[src/rtl/input_trigger_ctrl.sv]
// input_trigger_ctrl: synchronises and debounces input lines, latches rising
// edges as pending events and hands them to the AVR one at a time through a
// round-robin trigger/acknowledge handshake.
module input_trigger_ctrl #(
   parameter int unsigned N_CH        = 4,
   parameter int unsigned DEBOUNCE    = 16,
   parameter int unsigned ACK_TIMEOUT = 1024,
   parameter int unsigned ID_W        = 2
) (
   input  logic            Clk,
   input  logic            Reset,
   input  logic [N_CH-1:0] In_Sig,
   input  logic            Enable,
   input  logic            Err_Clr,
   input  logic            Avr_Ack,
   output logic            Trig_Out,
   output logic [ID_W-1:0] Ch_Id,
   output logic            Busy,
   output logic [N_CH-1:0] Pending,
   output logic            Timeout_Err
);

   localparam int unsigned DB_W = (DEBOUNCE > 2) ? $clog2(DEBOUNCE) : 1;
   localparam int unsigned TO_W = (ACK_TIMEOUT > 2) ? $clog2(ACK_TIMEOUT) : 1;

   typedef enum logic [1:0] {
      IDLE = 2'd0,
      REQ  = 2'd1,
      REL  = 2'd2
   } state_t;

   state_t            state;
   logic [N_CH-1:0]   in_s1;
   logic [N_CH-1:0]   in_s2;
   logic              ack_s1;
   logic              ack_s2;
   logic [N_CH-1:0]   filt;
   logic [N_CH-1:0]   filt_d;
   logic [DB_W-1:0]   db_cnt [N_CH];
   logic [ID_W-1:0]   rr_ptr;
   logic [TO_W-1:0]   to_cnt;

   logic [N_CH-1:0]   rise_c;
   logic              gnt_hit_c;
   logic [ID_W-1:0]   gnt_idx_c;
   logic              gnt_fire_c;
   logic [N_CH-1:0]   gnt_mask_c;
   int unsigned       arb_idx;

   // Two-flop synchronisers for the raw inputs and the AVR acknowledge
   always_ff @(posedge Clk or negedge Reset) begin
      if (!Reset) begin
         in_s1  <= '0;
         in_s2  <= '0;
         ack_s1 <= 1'b0;
         ack_s2 <= 1'b0;
      end else begin
         in_s1  <= In_Sig;
         in_s2  <= in_s1;
         ack_s1 <= Avr_Ack;
         ack_s2 <= ack_s1;
      end
   end

   // Per-channel debounce: filtered level follows only after DEBOUNCE stable samples
   always_ff @(posedge Clk or negedge Reset) begin
      if (!Reset) begin
         filt   <= '0;
         filt_d <= '0;
         for (int i = 0; i < int'(N_CH); i++) begin
            db_cnt[i] <= '0;
         end
      end else begin
         filt_d <= filt;
         for (int i = 0; i < int'(N_CH); i++) begin
            if (in_s2[i] == filt[i]) begin
               db_cnt[i] <= '0;
            end else if (db_cnt[i] == DB_W'(DEBOUNCE - 1)) begin
               filt[i]   <= in_s2[i];
               db_cnt[i] <= '0;
            end else begin
               db_cnt[i] <= db_cnt[i] + DB_W'(1);
            end
         end
      end
   end

   // Rising-edge detect on the filtered levels
   assign rise_c = filt & ~filt_d;

   // Round-robin search starting one past the last granted channel
   always_comb begin
      gnt_hit_c = 1'b0;
      gnt_idx_c = '0;
      arb_idx   = 0;
      for (int unsigned k = N_CH; k >= 1; k--) begin
         arb_idx = (32'(rr_ptr) + k) % N_CH;
         if (Pending[ID_W'(arb_idx)]) begin
            gnt_hit_c = 1'b1;
            gnt_idx_c = ID_W'(arb_idx);
         end
      end
   end

   assign gnt_fire_c = (state == IDLE) && Enable && gnt_hit_c;
   assign gnt_mask_c = gnt_fire_c ? (N_CH'(1) << gnt_idx_c) : '0;

   // Pending event latch; a new edge wins over a same-cycle grant clear
   always_ff @(posedge Clk or negedge Reset) begin
      if (!Reset) begin
         Pending <= '0;
      end else begin
         Pending <= (Pending & ~gnt_mask_c) | rise_c;
      end
   end

   // Handshake FSM with registered outputs
   always_ff @(posedge Clk or negedge Reset) begin
      if (!Reset) begin
         state       <= IDLE;
         Trig_Out    <= 1'b0;
         Ch_Id       <= '0;
         Busy        <= 1'b0;
         Timeout_Err <= 1'b0;
         rr_ptr      <= ID_W'(N_CH - 1);
         to_cnt      <= '0;
      end else begin
         // A timeout later in this block overrides the clear
         if (Err_Clr) begin
            Timeout_Err <= 1'b0;
         end
         case (state)
            IDLE: begin
               if (gnt_fire_c) begin
                  Ch_Id    <= gnt_idx_c;
                  rr_ptr   <= gnt_idx_c;
                  Trig_Out <= 1'b1;
                  Busy     <= 1'b1;
                  to_cnt   <= '0;
                  state    <= REQ;
               end
            end
            REQ: begin
               if (ack_s2) begin
                  Trig_Out <= 1'b0;
                  state    <= REL;
               end else if (to_cnt == TO_W'(ACK_TIMEOUT - 1)) begin
                  Trig_Out    <= 1'b0;
                  Busy        <= 1'b0;
                  Timeout_Err <= 1'b1;
                  state       <= IDLE;
               end else begin
                  to_cnt <= to_cnt + TO_W'(1);
               end
            end
            REL: begin
               if (!ack_s2) begin
                  Busy  <= 1'b0;
                  state <= IDLE;
               end
            end
            default: begin
               Trig_Out <= 1'b0;
               Busy     <= 1'b0;
               state    <= IDLE;
            end
         endcase
      end
   end

endmodule
[config.mk]
export PLATFORM = asap7
export DESIGN_NAME = input_trigger_ctrl
export DESIGN_NICKNAME = d
export VERILOG_FILES = /design/src/rtl/input_trigger_ctrl.sv
export SDC_FILE = /design/constraint.sdc
export NUM_CORES = 1
export LEC_CHECK = 0
export ABC_AREA = 1
export BUFFER_PORTS_ARGS = -buffer_cell BUFx2_ASAP7_75t_R
export CAP_MARGIN = 40
export CORE_ASPECT_RATIO = 0.75
export CORE_MARGIN = 1
export CORE_UTILIZATION = 57
export CORNER = TC
export CTS_CLUSTER_SIZE = 12
export DETAILED_ROUTE_END_ITERATION = 8
export GPL_ROUTABILITY_DRIVEN = 0
export PLACE_DENSITY = 0.77
export SYNTH_ARGS = -nofsm -noshare
export SYNTH_HDL_FRONTEND = slang
export SYNTH_SLANG_ARGS = --single-unit
[constraint.sdc]
# times in ps, capacitances in fF
create_clock -name Clk -period 370 [get_ports Clk]
set_input_delay 0 -clock Clk [delete_from_list [all_inputs] [get_ports Clk]]
set_output_delay 0 -clock Clk [all_outputs]
set_load 0.5 [all_outputs]
==> flow_metrics.tcl, run 1 <==
set metrics [dict create \
    outcome "finished, final reports clean" \
    max_stage_delay_ps 62 \
    path_common_cell "NAND2x2" \
    m4_usage_pct 3.17 \
    synthFlopType "DFFASRHQNx1" \
    ant_nets 0 \
    dp_hpwl_um 476 \
    die_area_um2 117 \
    postCtsSetupRepairBufs 0 \
    pwr-share-seq_pct 29.6 \
    overflow 0 \
    hold_class "input pin to asynchronous set/reset pin" \
    reg2reg_depth 12 \
    core_um2 73.6 \
    nFillCells 374 \
    yosysSeqAreaShare_pct 49.1 \
    drtIter0Drc 74 \
    end_kind "flip-flop" \
    m2_usage_pct 17.9 \
    cts_tree "built" \
    reg2reg_to "to_cnt[3]$_DFFE_PN0P_" \
    post_dp_cell_area_um2 49.1 \
    grt_max_degree 38 \
    setup_tns_ps 0 \
    pre_cts_slack_ps 19.5 \
    setup_viol 0 \
    insertedDiodeCount 0 \
    chipWidth_um 12.2 \
    ys_top_cells_by_area "DFFASRHQNx1 (49%), NAND2x1 (7.9%), OAI21x1 (7.7%)" \
    cts_buffers 9 \
    tightest_slew_ps 161 \
    finClkSkew_ps 5.97 \
    layout_min_cycle_time_ps 356 \
    vias 2824 \
    p_per_area_mw_per_mm2 11700 \
    clk_pin_slew_ps 34 \
    track_usage_pct 7.83 \
    clock_power_share_pct 18.8 \
    regArea_um2 21.6 \
    clock_path_buffers 2 \
    grt_pass1_wl_mm 1.15 \
    cp_slowest_cell "DFFASRHQNx1" \
    fmax_ghz 2.81 \
    die_h_um 9.61 \
    grt_setup_unrepaired "false" \
    r2r_slack_ps 14 \
    totalWireLength_um 685 \
    ys_top_cells_by_count "DFFASRHQNx1 (57), INVx1 (53), NAND2x1 (40)" \
    p_sw_uw 310 \
    dp.cells 431 \
    drv_slew 0 \
    critPathMaxFanout 15 \
    period_share_pct 96.1 \
    top_usage_layer "M2" \
    multiInputGateArea_um2 18.8 \
    total_leakage_power_nw 35.7 \
    async_reset_ff_share_pct 100 \
    intPower_uw 314 \
    netlist_area_um2 44.0 \
    arrival_ps 399 \
    dr.pass1.iters 4 \
    r2r-start "rr_ptr[0]$_DFFE_PN1P_" \
    ys_ff_latch 57 \
    slew_headroom_pct 49.6 \
    drive_gt1_share_pct 27.1 \
    synth_warnings 1 \
    htree_num_levels 3 \
    portBuffers 17 \
    ctsRootBufferMaster "BUFx2" \
    rows 27 \
    crit_type "flip-flop to flip-flop" \
    finalWorstSetupSlack_ps 14.3 \
    post-route-drc-count 0 \
    final_nets 435 \
    ys_types 29 \
    cts_num_sinks 57 \
    syn_inst 304 \
    synth_top_area_cell "DFFASRHQNx1" \
    start_util_pct 59.8 \
    vias_per_cell 5.82 \
    area_growth_pct 21.0 \
    io_pins 18 \
    synth.most_common_cell "DFFASRHQNx1" \
    grt_pass1_vias 2575 \
    yosysTopAreaCellShare_pct 49.1 \
    routedWlPerCell_um 1.41 \
    postSynthAreaPerCell_um2 0.145 \
    cp_num_buf_inv 5 \
    cp_top_family "buffers and inverters" \
    peakVddDrop_uv 6000 \
    hold_viol 0 \
    stdcell_count 485 \
    gr-usage-m3_pct 15.3 \
    cap_violations 0 \
    stdcell_area_um2 53.3 \
    p_sw_share_pct 49.7 \
    required_ps 413 \
    power_uw 625 \
    pwr-share-comb_pct 51.6 \
    clock_latency_ps 63 \
    startpoint_type "flip-flop" \
    cp_cell_sequence "BUFx3 > INVx8 > NAND2x2 > NAND2x2 > INVx3 > NAND2x2 > OAI21x1 > NOR2x2 > INVx6 > NAND2x2 > INVx5 > OAI21x1" \
]
-- worst max-delay path by stage --
stage | startpoint | endpoint | slack, ps | cells after the start
2_1_floorplan | rr_ptr[0]$_DFFE_PN1P_ | to_cnt[3]$_DFFE_PN0P_ | 65 | 12
3_3_place_gp | rr_ptr[0]$_DFFE_PN1P_ | to_cnt[5]$_DFFE_PN0P_ | 28 | 12
3_5_place_dp | rr_ptr[0]$_DFFE_PN1P_ | to_cnt[3]$_DFFE_PN0P_ | 20 | 12
4_1_cts | rr_ptr[0]$_DFFE_PN1P_ | to_cnt[0]$_DFFE_PN0P_ | 17 | 12
5_1_grt | rr_ptr[0]$_DFFE_PN1P_ | to_cnt[7]$_DFFE_PN0P_ | 2 | 12
6_report | rr_ptr[0]$_DFFE_PN1P_ | to_cnt[3]$_DFFE_PN0P_ | 14 | 12
-- worst min-delay path: cells and delay by family --
kind | cells | cell delay (ps)
buffers and inverters | 6 | 106
-- state kept, by name, summed over array words and instances (netlist names), 4 cells and up --
register and flops:
db_cnt 16, to_cnt 10, Pending 4, filt 4, filt_d 4, in_s1 4, in_s2 4
-- per-stage QoR --
stage | utilization, % | hold slack [ps]
2_1_floorplan | - | -26.7
3_3_place_gp | 66.8 | 5.36
3_5_place_dp | 66.8 | 5.48
4_1_cts | 72.3 | 1.42
5_1_grt | 72.4 | 10.0
6_report | 72.4 | 11.4
-- cell families after synthesis --
family	share of synthesized area (%)
other cells	0.0993
compound gates	13.9
flops	49.1
simple gates	26.3
buf+inv	8.08
xor+xnor	2.55
-- power by group through the flow --
| stage | clock, mW | sequential (mW) | combinational (mW) |
|---|---|---|---|
| 3_3_place_gp | 0 | 0.189 | 0.313 |
| 3_5_place_dp | 0 | 0.189 | 0.315 |
| 6_report | 0.118 | 0.185 | 0.322 |
| 5_1_grt | 0.125 | 0.186 | 0.337 |
| 4_1_cts | 0.119 | 0.185 | 0.323 |
| 2_1_floorplan | 0 | 0.187 | 0.281 |
-- cell type report --
cell class,instances,area share (%)
sequential,57,40.5
multi-input combinational,181,35.3
timing repair buffer,58,8.12
inverter,62,5.77
tie,57,4.68
tap,54,2.95
clock buffer,11,1.70
clock inverter,5,0.903
-- cell usage in the layout (no fill, tap or decap), types with 4 or more instances in the layout --
cell,instances
AND2x2,13
AND3x1,15
AO21x1,17
AOI21x1,6
BUFx2,65
DFFASRHQNx1,57
INVx1,53
INVx2,4
INVx5,4
NAND2x1,40
NAND2x2,6
NAND3x1,10
NOR2x1,24
OA21x2,4
OAI21x1,29
TIEHIx1,57
XOR2x2,7
-- repair_timing --
item	4_1_cts	5_1_grt
endpoints found under the hold margin	50	1
gates resized for setup	0	0
hold buffers	37	1
-- routing by layer --
metal / wire length (um) / vias up
M1: - / 1126
M2: 273 / 1558
M3: 338 / 125
M4: 59 / 15
M5: 14 / 0
M6: 0 / 0
M7: 0 / -
No activity file was read; power rests on OpenSTA's default activity.
==> run 2, diff against run 1 <==
--- a/config.mk
+++ b/config.mk
@@ -5,7 +5,6 @@
 export SDC_FILE = /design/constraint.sdc
 export NUM_CORES = 1
 export LEC_CHECK = 0
-export ABC_AREA = 1
 export BUFFER_PORTS_ARGS = -buffer_cell BUFx2_ASAP7_75t_R
 export CAP_MARGIN = 40
 export CORE_ASPECT_RATIO = 0.75
@@ -15,7 +14,7 @@
 export CTS_CLUSTER_SIZE = 12
 export DETAILED_ROUTE_END_ITERATION = 8
 export GPL_ROUTABILITY_DRIVEN = 0
-export PLACE_DENSITY = 0.77
+export PLACE_DENSITY = 0.78
 export SYNTH_ARGS = -nofsm -noshare
 export SYNTH_HDL_FRONTEND = slang
 export SYNTH_SLANG_ARGS = --single-unit
==> constraint.sdc (replaced) <==
# times in ps, capacitances in fF
create_clock -name Clk -period 370 [get_ports Clk]
set_input_delay 55.5 -clock Clk [delete_from_list [all_inputs] [get_ports Clk]]
set_output_delay 55.5 -clock Clk [all_outputs]
set_load 0.5 [all_outputs]
==> flow_metrics.tcl, run 2 <==
set metrics [dict create \
    yosysSeqAreaShare_pct 59.3 \
    hold_ws_ps 8.98 \
    ant_nets 0 \
    insertedDiodeCount 0 \
    final_nets 314 \
    max_stage_delay_ps 81 \
    io_pins 18 \
    track_usage_pct 7.11 \
    drv_slew 0 \
    end_kind "flip-flop" \
    syn_inst 216 \
    grt_setup_unrepaired "false" \
    die_area_um2 100 \
    clk_pin_slew_ps 28 \
    peakVddDrop_uv 3130 \
    ys_types 28 \
    reg_top3 "db_cnt (16), to_cnt (10)" \
    finClkSkew_ps 6.18 \
    cts_tree "built" \
    r2r-start "to_cnt[0]$_DFFE_PN0P_" \
    chipWidth_um 11.2 \
    hold_viol 0 \
    setup_tns_ps 0 \
    start_util_pct 58.8 \
    grt_max_degree 41 \
    cts_num_sinks 57 \
    cap_violations 0 \
    ys_top_cells_by_area "DFFASRHQNx1 (59%), INVx1 (4.0%), NAND2x1 (3.8%)" \
    yosys.area_share.adder_pct 0 \
    drive_gt1_share_pct 25.2 \
    setup_viol 0 \
    synth_warnings 1 \
    grt_pass1_wl_um 884 \
    synthFlopType "DFFASRHQNx1" \
    outcome "finished, final reports clean" \
    drtIter0Drc 84 \
    dp_hpwl_um 398 \
    reg2reg_depth 6 \
    grt_pass1_vias 1963 \
    area_growth_pct 19.9 \
    dp.cells 338 \
    crit_start "to_cnt[0]$_DFFE_PN0P_" \
    cts_buffers 9 \
    synth_top_area_cell "DFFASRHQNx1" \
    path_depth 6 \
    startpoint_type "flip-flop" \
    synth-simple-area-share_pct 15.3 \
    top_register "db_cnt" \
    post_cts_resized 0 \
    largest_reg_flops 16 \
    vias_per_cell 6.04 \
    min_from "In_Sig[1]" \
    period_share_pct 83.7 \
    core_um2 62.0 \
    crit_type "flip-flop to flip-flop" \
    clock_latency_ps 61 \
    fmax_ghz 3.23 \
    p_per_area_mw_per_mm2 9430 \
    cp_slowest_cell "DFFASRHQNx1" \
    synthXorXnorAreaFrac_pct 3.52 \
    yosysTopAreaCellShare_pct 59.3 \
    hold_class "input pin to flip-flop" \
    ys_ff_latch 57 \
    rows 25 \
    synth_comb_area_leader "compound AO/OA/AOI/OAI gates" \
    required_ps 409 \
    portBuffers 17 \
    ctsRootBufferMaster "BUFx2" \
    htree_num_levels 3 \
    postSynthAreaPerCell_um2 0.169 \
    vias 2174 \
    final_cell_mix "DFFASRHQNx1 (57), TIEHIx1 (57), INVx1 (33), BUFx2 (33), NAND2x1 (16)" \
    stdcell_count 360 \
    routedWlPerCell_um 1.46 \
    synth_compound_area_share_pct 17.1 \
    ys_top_cells_by_count "DFFASRHQNx1 (57), INVx1 (33), NAND2x1 (16)" \
    totalWireLength_um 525 \
    synth.most_common_cell "DFFASRHQNx1" \
    post-route-drc-count 0 \
    layout_min_cycle_time_ps 310 \
    min_path_cells 2 \
    overflow 0 \
    cp_cell_sequence "OR5x1 > OR3x2 > AOI21x1 > INVx4 > OA21x2 > OAI22x1" \
    netlist_area_um2 36.4 \
    tightest_slew_ps 181 \
    total_leakage_power_nw 27.7 \
    critPathMaxFanout 6 \
    cp_top_family "simple AND/OR/NAND/NOR gates" \
    slew_headroom_pct 43.3 \
    clock_path_buffers 2 \
    cp_num_buf_inv 1 \
    arrival_ps 349 \
    async_reset_ff_share_pct 100 \
    dr.pass1.iters 4 \
    die_h_um 8.92 \
]
-- run 2: report_power, final --
| part | total [mW] | internal, mW | switching [mW] | leakage (nW) |
|---|---|---|---|---|
| clock | 0.135 | 0.0727 | 0.0619 | 1.95 |
| combinational | 0.0948 | 0.0423 | 0.0525 | 16.9 |
| sequential | 0.182 | 0.156 | 0.0266 | 8.84 |
-- run 2: cell families (layout without fill, tap and decap cells) --
| logic type | after synthesis | count (layout) |
|---|---|---|
| buffers and inverters | 36 | 74 |
| DFF | 57 | 57 |
| and+or+nand+nor | 62 | 62 |
| other | 1 | 57 |
| AOI/OAI and AO/OA | 52 | 52 |
| xor gates and xnor gates | 8 | 8 |
-- run 2: path summary, 6_finish.rpt --
path                                         end  slack [ps]
min                           in_s1[1]$_DFF_PN0_           9
min reg2reg                   in_s2[3]$_DFF_PN0_          44
max reg2reg                to_cnt[7]$_DFFE_PN0P_          60
max                        to_cnt[7]$_DFFE_PN0P_          60
max in group asynchronous   Ch_Id[1]$_DFFE_PN0P_         245
min in group asynchronous    db_cnt[1]$_DFF_PN0_          22
-- run 2: repair_timing --
| item | 4_1_cts | 5_1_grt |
|---|---|---|
| setup buffers | 0 | 0 |
| hold endpoints to repair | 6 | 0 |
| hold buffers | 6 | 0 |
-- run 2: routing by layer --
| metal | share of wire (%) | global-route usage [%] | wire (um) | vias up |
|---|---|---|---|---|
| M1 | - | - | - | 840 |
| M2 | 40 | 16.5 | 209 | 1199 |
| M3 | 47 | 12.7 | 246 | 121 |
| M4 | 10 | 4.14 | 55 | 14 |
| M5 | 2.5 | 1.76 | 13 | 0 |
| M6 | 0 | 0 | 0 | 0 |
| M7 | 0 | 0 | 0 | - |
-- run 2: worst reg2reg max path, delay by kind of cell (launching register included) --
family                 cells  stage delay (ps)
and+or+nand+nor            2              122
AOI/OAI and AO/OA          3               69
buffers and inverters      1               17
DFF                        1               81
-- run 2: stage by stage --
stage / cell area (um^2) / power, mW / setup slack (ps) / util [%]
global route: 43.7 / 0.426 / 51.1 / 70.5
detailed placement: 41.6 / 0.280 / 62.4 / 67.1
floorplan: 38.9 / 0.257 / 78.9 / -
CTS: 43.7 / 0.414 / 62.8 / 70.5
global placement: 41.6 / 0.278 / 67.9 / 67.1
finish: 43.7 / 0.412 / 60.2 / 70.5
-- run 2: final cells by class --
class	count	area, um^2
clock buffers	15	1.60
clock inverters	1	0.0729
fillers	331	18.3
inverters	34	1.53
multi-input cells	122	13.1
flip-flops and latches	57	21.6
well taps	50	1.46
tie cells	57	2.49
repair buffers	24	1.82
